<file path="src/rtl/ofm_wr_master.sv">
// AXI4 write master for the output-feature-map stream: splits a byte-count request into
// bursts, forwards stream beats onto W, and reports completion once every burst has a B response.
module ofm_wr_master #(
  parameter int DATA_WIDTH      = 512,
  parameter int DATA_WIDTH_BYTE = DATA_WIDTH / 8,
  parameter int ADDR_WIDTH      = 64,
  parameter int BURST_LENGTH    = 64,
  parameter int MAX_OUTSTANDING = 4
) (
  input  logic                       clk,
  input  logic                       rst,
  input  logic                       wmst_req,
  input  logic [ADDR_WIDTH-1:0]      wmst_addr,
  input  logic [63:0]                wmst_xfer_size,
  output logic                       wmst_done,
  output logic                       busy,
  output logic                       err,
  input  logic [DATA_WIDTH-1:0]      tdata,
  input  logic                       valid,
  output logic                       ready,
  output logic                       m_axi_awvalid,
  input  logic                       m_axi_awready,
  output logic [ADDR_WIDTH-1:0]      m_axi_awaddr,
  output logic [7:0]                 m_axi_awlen,
  output logic                       m_axi_wvalid,
  input  logic                       m_axi_wready,
  output logic [DATA_WIDTH-1:0]      m_axi_wdata,
  output logic [DATA_WIDTH_BYTE-1:0] m_axi_wstrb,
  output logic                       m_axi_wlast,
  input  logic                       m_axi_bvalid,
  output logic                       m_axi_bready,
  input  logic [1:0]                 m_axi_bresp
);

  // state  | meaning
  // S_IDLE | waiting for wmst_req
  // S_RUN  | issuing AW bursts, forwarding W beats, collecting B responses
  // S_DONE | one-cycle wmst_done pulse

  localparam int BEAT_W     = 58;
  localparam int BYTE_SHIFT = $clog2(DATA_WIDTH_BYTE);
  localparam int PTR_W      = (MAX_OUTSTANDING > 1) ? $clog2(MAX_OUTSTANDING) : 1;
  localparam int FIFO_DEPTH = 1 << PTR_W;
  localparam int OUT_W      = $clog2(MAX_OUTSTANDING + 1);

  localparam logic [BEAT_W-1:0] BURST_BEATS = BEAT_W'(BURST_LENGTH);
  localparam logic [8:0]        BURST_LEN9  = 9'(BURST_LENGTH);
  localparam logic [OUT_W-1:0]  OUT_MAX     = OUT_W'(MAX_OUTSTANDING);

  typedef enum logic [1:0] {S_IDLE, S_RUN, S_DONE} state_t;

  state_t state, state_nxt;

  logic [ADDR_WIDTH-1:0] cur_addr;
  logic [BEAT_W-1:0]     aw_remain;
  logic [BEAT_W-1:0]     burst_cnt;
  logic [BEAT_W-1:0]     resp_cnt;
  logic [OUT_W-1:0]      outstanding;
  logic                  err_q;

  logic [8:0]            fifo_mem [FIFO_DEPTH];
  logic [PTR_W-1:0]      wr_ptr;
  logic [PTR_W-1:0]      rd_ptr;
  logic [PTR_W:0]        fifo_cnt;
  logic [8:0]            beat_cnt;

  logic [BEAT_W-1:0]     total_beats;
  logic [8:0]            burst_beats;
  logic [8:0]            head_len;
  logic                  aw_active;
  logic                  aw_hs;
  logic                  w_active;
  logic                  w_last;
  logic                  w_hs;
  logic                  b_hs;
  logic                  req_accept;

  // Round the byte count up to whole beats.
  assign total_beats = BEAT_W'(wmst_xfer_size >> BYTE_SHIFT)
                     + BEAT_W'(|wmst_xfer_size[BYTE_SHIFT-1:0]);

  assign burst_beats = (aw_remain < BURST_BEATS) ? aw_remain[8:0] : BURST_LEN9;
  assign head_len    = fifo_mem[rd_ptr];

  assign aw_active  = (state == S_RUN) && (aw_remain != '0) && (outstanding < OUT_MAX);
  assign aw_hs      = aw_active && m_axi_awready;
  assign w_active   = (fifo_cnt != '0);
  assign w_last     = w_active && (beat_cnt == (head_len - 9'd1));
  assign w_hs       = w_active && valid && m_axi_wready;
  assign b_hs       = (state == S_RUN) && m_axi_bvalid;
  assign req_accept = (state == S_IDLE) && wmst_req;

  always_ff @(posedge clk) begin
    if (rst) begin
      state <= S_IDLE;
    end else begin
      state <= state_nxt;
    end
  end

  always_comb begin
    state_nxt     = state;
    busy          = 1'b0;
    wmst_done     = 1'b0;
    m_axi_bready  = 1'b0;
    m_axi_awvalid = aw_active;
    m_axi_awaddr  = cur_addr;
    m_axi_awlen   = 8'd0;
    m_axi_wvalid  = valid && w_active;
    m_axi_wdata   = tdata;
    m_axi_wstrb   = '1;
    m_axi_wlast   = w_last;
    ready         = m_axi_wready && w_active;
    err           = err_q;
    if (aw_active) begin
      m_axi_awlen = 8'(burst_beats - 9'd1);
    end
    case (state)
      S_IDLE: begin
        if (wmst_req) begin
          state_nxt = (total_beats == '0) ? S_DONE : S_RUN;
        end
      end
      S_RUN: begin
        busy         = 1'b1;
        m_axi_bready = 1'b1;
        // Leave on the last response, using the count as it will be after this handshake.
        if (b_hs && (aw_remain == '0) && ((resp_cnt + BEAT_W'(1)) == burst_cnt)) begin
          state_nxt = S_DONE;
        end
      end
      S_DONE: begin
        busy      = 1'b1;
        wmst_done = 1'b1;
        state_nxt = S_IDLE;
      end
      default: state_nxt = S_IDLE;
    endcase
  end

  always_ff @(posedge clk) begin
    if (rst) begin
      cur_addr    <= '0;
      aw_remain   <= '0;
      burst_cnt   <= '0;
      resp_cnt    <= '0;
      outstanding <= '0;
      err_q       <= 1'b0;
      wr_ptr      <= '0;
      rd_ptr      <= '0;
      fifo_cnt    <= '0;
      beat_cnt    <= '0;
    end else begin
      if (req_accept) begin
        cur_addr    <= wmst_addr;
        aw_remain   <= total_beats;
        burst_cnt   <= '0;
        resp_cnt    <= '0;
        outstanding <= '0;
        err_q       <= 1'b0;
      end

      if (aw_hs) begin
        cur_addr  <= cur_addr + (ADDR_WIDTH'(burst_beats) << BYTE_SHIFT);
        aw_remain <= aw_remain - BEAT_W'(burst_beats);
        burst_cnt <= burst_cnt + BEAT_W'(1);
        wr_ptr    <= wr_ptr + PTR_W'(1);
      end

      if (aw_hs && !b_hs) begin
        outstanding <= outstanding + OUT_W'(1);
      end else if (!aw_hs && b_hs) begin
        outstanding <= outstanding - OUT_W'(1);
      end

      if (b_hs) begin
        resp_cnt <= resp_cnt + BEAT_W'(1);
        if (m_axi_bresp != 2'b00) begin
          err_q <= 1'b1;
        end
      end

      if (w_hs) begin
        if (w_last) begin
          beat_cnt <= '0;
          rd_ptr   <= rd_ptr + PTR_W'(1);
        end else begin
          beat_cnt <= beat_cnt + 9'd1;
        end
      end

      if (aw_hs && !(w_hs && w_last)) begin
        fifo_cnt <= fifo_cnt + (PTR_W+1)'(1);
      end else if (!aw_hs && w_hs && w_last) begin
        fifo_cnt <= fifo_cnt - (PTR_W+1)'(1);
      end
    end
  end

  // Burst lengths wait here between their AW handshake and their last W beat.
  always_ff @(posedge clk) begin
    if (aw_hs) begin
      fifo_mem[wr_ptr] <= burst_beats;
    end
  end

endmodule

</file>
<file path="config.mk">
export PLATFORM = asap7
export DESIGN_NAME = ofm_wr_master
export DESIGN_NICKNAME = d
export VERILOG_FILES = /design/src/rtl/ofm_wr_master.sv
export SDC_FILE = /design/constraint.sdc
export NUM_CORES = 1
export LEC_CHECK = 0
export BUFFER_PORTS_ARGS = -buffer_cell BUFx4_ASAP7_75t_R
export CORE_AREA = 1 1 43.2 43.4
export CORNER = TC
export DETAILED_ROUTE_END_ITERATION = 10
export DIE_AREA = 0 0 44.2 44.4
export GPL_TIMING_DRIVEN = 0
export PLACE_DENSITY = 0.42
export SLEW_MARGIN = 20
export SYNTH_ARGS = -nofsm -noshare
export SYNTH_HDL_FRONTEND = slang
export SYNTH_SLANG_ARGS = --single-unit
</file>
<file path="constraint.sdc">
# times in ps, capacitances in fF
create_clock -name clk -period 490 [get_ports clk]
set_input_delay 49 -clock clk [delete_from_list [all_inputs] [get_ports clk]]
set_output_delay 49 -clock clk [all_outputs]
set_load 5 [all_outputs]
</file>
==> run summary, run 1 <==
CTS
-------------------------------------------------------------------------------------------------
Clock latency at the later pin of the worst-skew pair ..............................        95 ps
Deepest clock path buffer count ....................................................            3
CTS H-Tree Depth ...................................................................            1
TritonCTS clock tree ...............................................................        built
Num CTS Buffers ....................................................................           20
Sink Count .........................................................................          290
Clk slew on worst S/H paths ........................................................        20 ps
Root Buffer ........................................................................        BUFx8

LOGIC SYNTHESIS
-------------------------------------------------------------------------------------------------
Cell Area, Synth ...................................................................      348 µm²
Mean Syn Cell Area .................................................................    0.111 µm²
Sequential area share after synthesis ..............................................        0.243
Number of distinct library cell variants in the gate-level netlist after synthesis .           43
Async SR Flop Fraction .............................................................            0
Post-synthesis cell count ..........................................................         3150
Syn. warnings ......................................................................            1
Biggest area consumer among synthesized cells ......................................     DFFHQNx1
Top-area cell type share of the netlist area .......................................        0.243
Most instantiated flip-flop cell in the synthesis netlist ..........................     DFFHQNx1
Top area cells in the synthesized netlist .......................................... DFFHQNx1, BUFx2, XNOR2x2
Number of flip-flops and latches in the synthesized netlist ........................          290

POWER
-------------------------------------------------------------------------------------------------
Worst vdd rail ir drop .............................................................      2510 µV
Proportion of power drawn by flip-flops and latches ................................        0.332
Portion of total power attributed to the clock network .............................        0.256
Pwr Density ........................................................................  5280 nW/µm²
Static leakage .....................................................................     0.470 µW
Combinational power share ..........................................................        0.412
Internal Pwr Total .................................................................      1560 µW
Switching share of power ...........................................................        0.366
Power dissipated by switching net loads ............................................       896 µW

ROUTE
-------------------------------------------------------------------------------------------------
Post-DR wirelength/cell ............................................................      3.52 µm
Total routed wirelength ............................................................     15900 µm
Initial DRC Count ..................................................................          692
Total via count in the routed design ...............................................        34.5k
DRT M2 WL ..........................................................................      6470 µm
Number of optimization iterations in the first detailed-route pass .................            6
Remaining design rule violation count ..............................................            0
Detail-routed via count per cell ...................................................         7.64
Post-route antenna net violation count .............................................            0
Routed length on M3 ................................................................      6650 µm
M4 WL post-DR ......................................................................      1800 µm

FINISH
-------------------------------------------------------------------------------------------------
Number of fill cells ...............................................................         8143
Layout Nets ........................................................................         4768
Layout area overhead ...............................................................        33.4%
Most common library cell in the layout ignoring fill and taps ......................        BUFx2
Area of combinational cells with multiple inputs ...................................      203 µm²
Number of antenna cells inserted ...................................................            0
Leading cell types in the layout, fill and taps excluded ........................... BUFx2, BUFx4, DFFHQNx1
Register Area ......................................................................     84.6 µm²
Fraction of final layout cells with drive strength greater than 1 ..................        0.548
Final core utilization .............................................................        0.261

SETUP PATH
-------------------------------------------------------------------------------------------------
Dominant cell type by count on the critical path ...................................        OR4x1
Required time reported for the critical path endpoint ..............................       578 ps
Register-to-register setup slack ...................................................       -44 ps
Peak fanout along the critical path ................................................            8
Buffers plus inverters on the worst setup path .....................................            2
Delay of the slowest critical-path stage ...........................................        55 ps
Kind of cell with the highest combined delay on the critical path .................. simple AND/OR/NAND/NOR gates
Highest-delay cell along the critical path .........................................        OR5x1
Category of the most critical setup path ........................................... register to register
Launching element type of the critical path ........................................     register
Element type at the critical path end ..............................................     register
Cell breakdown of the critical path ................................................ BUFx6f, OR4x1, OR5x1, OR4x2, BUFx3, OR2x2, NOR2x1, XNOR2x2, OR4x1, OR5x1, OR4x1, AO32x1
Worst endpoint data arrival time ...................................................       622 ps

GLOBAL ROUTE
-------------------------------------------------------------------------------------------------
Number of global-route vias before repair ..........................................        30.6k
Pin count of the biggest net entering global routing ...............................           23
Wire length of the first global-routing pass .......................................     21100 µm
Remaining global-route overflow ....................................................            0
GRT Util Overall ...................................................................       0.0905

TIMING
-------------------------------------------------------------------------------------------------
Fin crit period ....................................................................       534 ps
Endpoints failing setup ............................................................           48
Worst clock skew ...................................................................      9.33 ps
Max-slew violation total from the final report .....................................            0
Worst-margin pin slew ..............................................................       107 ps
Unrepaired setup endpoints after global routing ....................................          yes
Max_slew headroom ..................................................................        0.665
Final total negative setup slack ...................................................      -576 ps
PnR worst setup slack ..............................................................     -44.4 ps
Highest achievable clock rate ......................................................     1.87 GHz
Final Hold Violating Endpoints .....................................................            0
Final period utilization ...........................................................         1.09

OUTCOME
-------------------------------------------------------------------------------------------------
Failing checks ..................................................................... negative setup slack
Result of the run .................................................................. finished with violations

FLOORPLAN
-------------------------------------------------------------------------------------------------
Die Span X .........................................................................      44.2 µm
# IOs ..............................................................................         1305
CORE AREA ..........................................................................     1780 µm²
Area of the die ....................................................................     1960 µm²
Die height .........................................................................      44.4 µm
Effective utilization at floorplan .................................................        0.196
Number of core rows ................................................................          156

WORST HOLD PATH
-------------------------------------------------------------------------------------------------
Hold Path Class .................................................................... input port to register

PLACEMENT
-------------------------------------------------------------------------------------------------
Final HPWL DP ......................................................................     12800 µm
Number of input and output port buffers inserted ...................................          724
Final weighted congestion in routability-driven placement ..........................        0.599

JOB
-------------------------------------------------------------------------------------------------
Number of maximum-capacitance violations ...........................................            0

-- Yosys cell counts (all sizes together) (12+ instances only) --
library cell,count
AND4,92
AO32,45
BUF,727
AND2,117
AND5,37
AND3,162
INV,231
OA21,150
XOR2,28
OR3,183
OA211,64
OAI21,39
NOR2,170
OR4,98
AOI21,84
OAI22,30
AO22,12
AO21,147
NOR3,15
AOI211,13
OR5,45
NAND2,128
OR2,68
XNOR2,115
DFFHQN,290
-- worst min-delay path, cell delays in order --
cell and delay, ps:
BUFx4 24, NAND2x1 11, OA211x2 23, NOR2x1 8
-- layout make-up --
class                      count  area share
buffer                       724       0.118
inverter                     231      0.0219
timing repair buffer         884       0.192
tie                           66     0.00622
tap                          391      0.0246
clock inverter                 6     0.00182
sequential                   290       0.182
multi-input combinational   1900       0.437
clock buffer                  29      0.0164
-- sequential cells by signal (all words and copies together), names as in the netlist, 3 cells and up, named ones only --
signal and flops:
resp_cnt 58, burst_cnt 58, beat_cnt 9, outstanding 3, fifo_cnt 3, fifo_mem 28
m_axi_awaddr 64, aw_remain 58
-- repair_timing --
action | 4_1_cts | 5_1_grt
setup buffers | 96 | 28
gates resized for setup | 87 | 48
endpoints found under the hold margin | 32 | 0
hold buffers | 36 | 0
pin swaps | 83 | 57
setup endpoints to repair | 159 | 85
-- worst paths after layout --
check,startpoint,to,cells after the start
worst max register to register,resp_cnt[15],state[0],12
worst max-delay path,resp_cnt[15],state[0],12
worst min register to register,fifo_mem[2][2],fifo_mem[2][2],2
worst min-delay path,wmst_addr[34],m_axi_awaddr[34],4
-- cell families after synthesis --
| logic type | synth area share |
|---|---|
| other cells | 0.000251 |
| fa+ha+maj | 0.00268 |
| buf+inv | 0.182 |
| xor+xnor | 0.0659 |
| flops | 0.243 |
| compound gates | 0.203 |
| simple gates | 0.303 |
-- power groups by stage --
stage          sequential [µW]  clock (µW)  combinational [µW]
2_1_floorplan              835           0                 637
3_3_place_gp               844           0                 948
3_5_place_dp               843           0                 948
4_1_cts                    815         633                 999
5_1_grt                    816         654                1040
6_report                   815         628                1010
-- through the flow --
step	hold WS, ps	instances	total power (µW)	cell area, µm²	worst slack [ps]
2_1_floorplan	55.9	3214	1470	352	-19.5
3_3_place_gp	64.9	4329	1790	437	-105
3_5_place_dp	65.0	4329	1790	437	-107
4_1_cts	0.258	4493	2450	460	-43.1
5_1_grt	0.156	4521	2510	464	-54.4
6_report	7.19	4521	2450	464	-44.4
-- metal layers --
metal | vias to the layer above | track usage | share of wire
M5 | 8 | 0.0272 | 0.061
M7 | - | 0 | 0
M6 | 0 | 0 | 0.00025
M3 | 2850 | 0.166 | 0.42
M2 | 18600 | 0.214 | 0.41
M4 | 850 | 0.0378 | 0.11
M1 | 12300 | - | -
Note: power is estimated with default switching activity, not from simulation.
==> inputs of run 2 (changes only) <==
--- a/config.mk
+++ b/config.mk
@@ -6,12 +6,10 @@
 export NUM_CORES = 1
 export LEC_CHECK = 0
 export BUFFER_PORTS_ARGS = -buffer_cell BUFx4_ASAP7_75t_R
-export CORE_AREA = 1 1 43.2 43.4
+export CORE_AREA = 0.8 0.8 44.3 44.5
 export CORNER = TC
 export DETAILED_ROUTE_END_ITERATION = 10
-export DIE_AREA = 0 0 44.2 44.4
-export GPL_TIMING_DRIVEN = 0
-export PLACE_DENSITY = 0.42
+export DIE_AREA = 0 0 45.1 45.3
 export SLEW_MARGIN = 20
 export SYNTH_ARGS = -nofsm -noshare
 export SYNTH_HDL_FRONTEND = slang
==> run summary, run 2 (synthesis results as in run 1) <==
POWER
---------------------------------------------------------------------------------
Pwr Density ........................................................  5960 nW/µm²   +13%
Static leakage .....................................................     0.369 µW   -21%
Power Total ........................................................      2210 µW   -10%
Worst vdd rail ir drop .............................................      2890 µV   +15%

FINISH
---------------------------------------------------------------------------------
Leading cell types in the layout, fill and taps excluded ........... DFFHQNx1, BUFx3, INVx1
Layout area overhead ...............................................        6.27%
Fraction of final layout cells with drive strength greater than 1 ..        0.372   -0.176
Layout Nets ........................................................         3648   -23%
Number of antenna cells inserted ...................................            0   unchanged
Final standard cell count with taps included and fillers excluded ..         3413   -25%
Most common library cell in the layout ignoring fill and taps ......     DFFHQNx1
Flip-flop count of the largest register after layout ...............           64   unchanged
Final core utilization .............................................        0.196   -0.0657

SETUP PATH
---------------------------------------------------------------------------------
Category of the most critical setup path ........................... register to output pin
Delay of the slowest critical-path stage ...........................        69 ps   +14 ps
Cell breakdown of the critical path ................................ BUFx10, NAND2x1, OA211x2, OR4x1, OR4x1, XOR2x2, XNOR2x2, BUFx6f, NAND3x2, INVx3, BUFx6f
Buffers plus inverters on the worst setup path .....................            4   +2
Worst Reg-to-Reg Cells .............................................           13   +1
Peak fanout along the critical path ................................            7   -1
Element type at the critical path end ..............................   output pin
Critical path depth in cells .......................................           11   -1
Launching element type of the critical path ........................     register
Register-to-register setup slack ...................................       -16 ps   +28 ps
Kind of cell with the highest combined delay on the critical path .. simple AND/OR/NAND/NOR gates
Required time reported for the critical path endpoint ..............       441 ps   -137 ps
Highest-delay cell along the critical path .........................     DFFHQNx1
Worst endpoint data arrival time ...................................       469 ps   -153 ps

CTS
---------------------------------------------------------------------------------
Deepest clock path buffer count ....................................            3   unchanged
Clock latency at the later pin of the worst-skew pair ..............        84 ps   -11 ps
CTS H-Tree Depth ...................................................            1   unchanged
TritonCTS clock tree ...............................................        built
Clk slew on worst S/H paths ........................................        16 ps   -3 ps
Num CTS Buffers ....................................................           20   unchanged
Sink Count .........................................................          290   unchanged
Root Buffer ........................................................      BUFx16f

FLOORPLAN
---------------------------------------------------------------------------------
Die Span X .........................................................      45.1 µm   +2.0%
Area of the die ....................................................     2040 µm²   +4.1%
Effective utilization at floorplan .................................        0.184   -0.0117
CORE AREA ..........................................................     1890 µm²   +6.4%
Number of core rows ................................................          161   +3.2%
Die height .........................................................      45.3 µm   +2.0%
# IOs ..............................................................         1305   unchanged

ROUTE
---------------------------------------------------------------------------------
Initial DRC Count ..................................................          540   -22%
Remaining design rule violation count ..............................            0   unchanged
Detail-routed via count per cell ...................................         8.22   +7.6%
Total routed wirelength ............................................     11600 µm   -27%
Number of optimization iterations in the first detailed-route pass .            4   -2
Post-DR wirelength/cell ............................................      3.39 µm   -3.6%
DRT M2 WL ..........................................................      4700 µm   -27%
Post-route antenna net violation count .............................            0   unchanged
M4 WL post-DR ......................................................      1500 µm   -16%
Routed length on M3 ................................................      4490 µm   -32%
Total via count in the routed design ...............................        28.1k   -19%

PLACEMENT
---------------------------------------------------------------------------------
Final weighted congestion in routability-driven placement ..........        0.583   -2.6%
Number of input and output port buffers inserted ...................          214   -70%
Final HPWL DP ......................................................      9240 µm   -28%
Worst slack after detailed placement ...............................     -10.0 ps   +96.7 ps
Post-placement cell count ..........................................         3342   -23%

WORST HOLD PATH
---------------------------------------------------------------------------------
Worst Hold Depth ...................................................            3   -1
Hold Path Class .................................................... input port to register

TIMING
---------------------------------------------------------------------------------
Unrepaired setup endpoints after global routing ....................          yes
Final Hold Violating Endpoints .....................................            0   unchanged
Fin crit period ....................................................       518 ps   -16.2 ps
Max-slew violation total from the final report .....................            0   unchanged
Worst clock skew ...................................................      10.3 ps   +0.982 ps
Max_slew headroom ..................................................        0.449   -0.216
Final period utilization ...........................................         1.06   -0.0330
Worst-margin pin slew ..............................................       176 ps   +69.1 ps
Final total negative setup slack ...................................     -65.4 ps   +511 ps
PnR worst setup slack ..............................................     -28.2 ps   +16.2 ps
Endpoints failing setup ............................................            5   -90%
Highest achievable clock rate ......................................     1.93 GHz   +3.1%

JOB
---------------------------------------------------------------------------------
Number of maximum-capacitance violations ...........................            0   unchanged

GLOBAL ROUTE
---------------------------------------------------------------------------------
GRT Util Overall ...................................................       0.0639   -0.0267
Remaining global-route overflow ....................................            0   unchanged
Number of global-route vias before repair ..........................        24.3k   -21%
Wire length of the first global-routing pass .......................     15900 µm   -25%
Pin count of the biggest net entering global routing ...............          115   +400%

OUTCOME
---------------------------------------------------------------------------------
Result of the run .................................................. finished with violations
Failing checks ..................................................... negative setup slack

-- run 2: cell types whose count changed in the layout (fill, tap and decap cells not counted), sizes merged --
cell / before / now
INV: 236 / 233
BUF: 1637 / 515
CKINVDC: 1 / 5
OA21: 150 / 151
-- run 2: metal layers --
metal	up-vias	GRT usage	share of wire
M1	10000	-	-
M6	20	0.0139	0.020
M5	378	0.0199	0.055
M7	-	0	0.0015
M2	15000	0.156	0.41
M4	802	0.0276	0.13
M3	1863	0.105	0.39
-- run 2: where the power goes --
| part | switching, µW | internal [µW] | leakage, µW | total [µW] |
|---|---|---|---|---|
| Sequential | 42.6 | 772 | 0.0642 | 814 |
| Combinational | 350 | 288 | 0.288 | 638 |
| Clock | 298 | 456 | 0.0169 | 754 |
-- run 2: tightest hold or removal path, cell delays in order --
cell and delay [ps]:
BUFx4 24, OAI21x1 20, AOI21x1 10
-- run 2: final cells by class --
type / count / area, µm²
Fill cell: 7725 / 1520
Clock buffer: 28 / 9.74
Multi-Input combinational cell: 1901 / 201
Sequential cell: 290 / 84.6
Tap cell: 403 / 11.8
Inverter: 231 / 10.2
Clock inverter: 7 / 1.95
Timing Repair Buffer: 487 / 47.6
Tie cell: 66 / 2.89
-- run 2: what timing repair did --
action | in CTS | in global routing
setup buffers | 10 | 11
endpoints found under the setup margin | 9 | 34
resized for setup | 14 | 7
pin swaps | 23 | 25
hold endpoints to repair | 11 | 0
cloned | 2 | 1
hold buffers | 11 | 0
-- run 2: per-stage QoR --
| step | hold slack [ps] | instance area (µm²) |
|---|---|---|
| after floorplan | 55.9 | 352 |
| after global placement | 65.8 | 354 |
| after detailed placement | 65.9 | 354 |
| after CTS | 2.95 | 368 |
| after global routing | 6.72 | 370 |
| final | 10.0 | 370 |
-- run 2: path summary, 6_finish.rpt --
kind / from / endpoint
worst max-delay path: register / m_axi_wlast
worst min register to register: fifo_mem[3][2] / fifo_mem[3][2]
worst max register to register: resp_cnt[3] / state[0]
worst min-delay path: wmst_addr[45] / m_axi_awaddr[45]
==> inputs of run 3 (changes only) <==
--- a/config.mk
+++ b/config.mk
@@ -10,6 +10,7 @@
 export CORNER = TC
 export DETAILED_ROUTE_END_ITERATION = 10
 export DIE_AREA = 0 0 45.1 45.3
+export SKIP_LAST_GASP = 1
 export SLEW_MARGIN = 20
 export SYNTH_ARGS = -nofsm -noshare
 export SYNTH_HDL_FRONTEND = slang
==> run summary, run 3 (synthesis results as in run 1) <==
SETUP PATH
---------------------------------------------------------------------------------
Highest-delay cell along the critical path .........................     DFFHQNx1
Element type at the critical path end ..............................   output pin
Cell breakdown of the critical path ................................ BUFx10, NAND2x1, OA211x2, OR4x1, OR4x1, XOR2x2, XNOR2x2, BUFx6f, NAND3x2, INVx3, BUFx6f
Launching element type of the critical path ........................     register
Category of the most critical setup path ........................... register to output pin
Worst Reg-to-Reg Cells .............................................           13   unchanged
Peak fanout along the critical path ................................            7   unchanged
Worst Setup EP .....................................................  m_axi_wlast
Register-to-register setup slack ...................................       -16 ps   about the same
Worst endpoint data arrival time ...................................       469 ps   about the same
Reg-to-Reg End .....................................................     state[0]
Required time reported for the critical path endpoint ..............       441 ps   about the same
Reg-to-Reg Start ...................................................  resp_cnt[3]
Delay of the slowest critical-path stage ...........................        69 ps   about the same

PLACEMENT
---------------------------------------------------------------------------------
Post-placement cell count ..........................................         3342   unchanged
Number of input and output port buffers inserted ...................          214   unchanged
Final HPWL DP ......................................................      9240 µm   unchanged
Final weighted congestion in routability-driven placement ..........        0.583   unchanged
Worst slack after detailed placement ...............................     -10.0 ps   unchanged

TIMING
---------------------------------------------------------------------------------
Worst clock skew ...................................................      10.3 ps   -0.00400 ps
Final total negative setup slack ...................................     -65.3 ps   +0.0687 ps
PnR worst setup slack ..............................................     -28.2 ps   unchanged
Final Hold Violating Endpoints .....................................            0   unchanged
Unrepaired setup endpoints after global routing ....................          yes
Max_slew headroom ..................................................        0.449   about the same
Max-slew violation total from the final report .....................            0   unchanged
Worst-margin pin slew ..............................................       176 ps   -0.00212 ps
Highest achievable clock rate ......................................     1.93 GHz   unchanged
Endpoints failing setup ............................................            5   unchanged
Final Hold Slack ...................................................      10.0 ps   unchanged
Fin crit period ....................................................       518 ps   unchanged
Final period utilization ...........................................         1.06   unchanged

FLOORPLAN
---------------------------------------------------------------------------------
# IOs ..............................................................         1305   unchanged
Die Span X .........................................................      45.1 µm   unchanged
Number of core rows ................................................          161   unchanged
Area of the die ....................................................     2040 µm²   unchanged
Die height .........................................................      45.3 µm   unchanged
Effective utilization at floorplan .................................        0.184   unchanged
CORE AREA ..........................................................     1890 µm²   unchanged

GLOBAL ROUTE
---------------------------------------------------------------------------------
Number of global-route vias before repair ..........................        24.3k   unchanged
Remaining global-route overflow ....................................            0   unchanged
Wire length of the first global-routing pass .......................     15900 µm   unchanged
GRT Util Overall ...................................................       0.0639   unchanged
Pin count of the biggest net entering global routing ...............          115   unchanged

ROUTE
---------------------------------------------------------------------------------
Initial DRC Count ..................................................          539   -0.19%
Post-route antenna net violation count .............................            0   unchanged
Total via count in the routed design ...............................        28.1k   +0.025%
Detail-routed via count per cell ...................................         8.22   about the same
Total routed wirelength ............................................     11600 µm   about the same
Number of optimization iterations in the first detailed-route pass .            4   unchanged
Routed length on M3 ................................................      4490 µm   about the same
DRT M2 WL ..........................................................      4700 µm   about the same
Remaining design rule violation count ..............................            0   unchanged
Post-DR wirelength/cell ............................................      3.39 µm   about the same
M4 WL post-DR ......................................................      1500 µm   unchanged

FINISH
---------------------------------------------------------------------------------
Final core utilization .............................................        0.196   unchanged
Layout area overhead ...............................................        6.27%   unchanged
Leading cell types in the layout, fill and taps excluded ........... DFFHQNx1, BUFx3, INVx1
Number of antenna cells inserted ...................................            0   unchanged
Layout Nets ........................................................         3648   unchanged
Most common library cell in the layout ignoring fill and taps ......     DFFHQNx1
Flip-flop count of the largest register after layout ...............           64   unchanged
Final standard cell count with taps included and fillers excluded ..         3413   unchanged
Fraction of final layout cells with drive strength greater than 1 ..        0.372   unchanged

OUTCOME
---------------------------------------------------------------------------------
Result of the run .................................................. finished with violations
Failing checks ..................................................... negative setup slack

POWER
---------------------------------------------------------------------------------
Static leakage .....................................................     0.369 µW   about the same
Pwr Density ........................................................  5960 nW/µm²   about the same
Worst vdd rail ir drop .............................................      2890 µV   unchanged

CTS
---------------------------------------------------------------------------------
CTS H-Tree Depth ...................................................            1   unchanged
Clk slew on worst S/H paths ........................................        16 ps   about the same
Clock latency at the later pin of the worst-skew pair ..............        84 ps   about the same
Root Buffer ........................................................      BUFx16f
Sink Count .........................................................          290   unchanged
Deepest clock path buffer count ....................................            3   unchanged
TritonCTS clock tree ...............................................        built
Num CTS Buffers ....................................................           20   unchanged

JOB
---------------------------------------------------------------------------------
Number of maximum-capacitance violations ...........................            0   unchanged

WORST HOLD PATH
---------------------------------------------------------------------------------
Hold Path Class .................................................... input port to register

-- run 3: cell counts in the layout (fill, tap and decap cells not counted) --
Identical to the previous run, type by type.
-- run 3: final cells by class --
class	instances	area (µm²)
Clock inverter	7	1.95
Clock buffer	28	9.74
Tap cell	403	11.8
Multi-Input combinational cell	1901	201
Fill cell	7725	1520
Sequential cell	290	84.6
Tie cell	66	2.89
Inverter	231	10.2
Timing Repair Buffer	487	47.6
-- run 3: stage by stage --
stage                     instance area, µm²  power (µW)
final                                    370        2210
after global routing                     370        2270
after CTS                                368        2210
after detailed placement                 354        1470
after global placement                   354        1460
after floorplan                          352        1470
-- run 3: how the worst min path moves through the flow --
stage | start | to | slack (ps) | cells after the start
after floorplan | wmst_addr[14] | m_axi_awaddr[14] | 56 | 2
after global placement | fifo_mem[3][2] | fifo_mem[3][2] | 66 | 2
after detailed placement | fifo_mem[3][2] | fifo_mem[3][2] | 66 | 2
after CTS | m_axi_awready | burst_cnt[0] | 3 | 3
after global routing | m_axi_awready | burst_cnt[0] | 7 | 3
final | wmst_addr[45] | m_axi_awaddr[45] | 10 | 3
-- run 3: power by group --
group | leakage (µW) | total [µW] | internal (µW) | switching, µW
registers | 0.0642 | 814 | 772 | 42.6
logic | 0.288 | 638 | 288 | 350
clock network | 0.0169 | 754 | 456 | 298
total | 0.369 | 2210 | 1520 | 690
-- run 3: what timing repair did --
item                       4_1_cts  5_1_grt
setup buffers                   10       11
setup endpoints to repair        9       34
pin swaps                       23       24
gates resized for setup         14        7
gates cloned                     2        1
hold endpoints to repair        11        0
hold buffers                    11        0
-- run 3: critical path, delay by kind of cell, from the launching register on --
family          cells  cell delay, ps
compound gates      1              37
xor+xnor            2              75
buf+inv             4              90
flops               1              69
simple gates        4             109
-- run 3: per-layer routing --
layer,global-route usage,share of wire,vias to the layer above
M7,0,0.0015,-
M6,0.0139,0.020,20
M5,0.0199,0.055,378
M4,0.0276,0.13,804
M3,0.105,0.39,1862
M2,0.156,0.41,15000
M1,-,-,10000
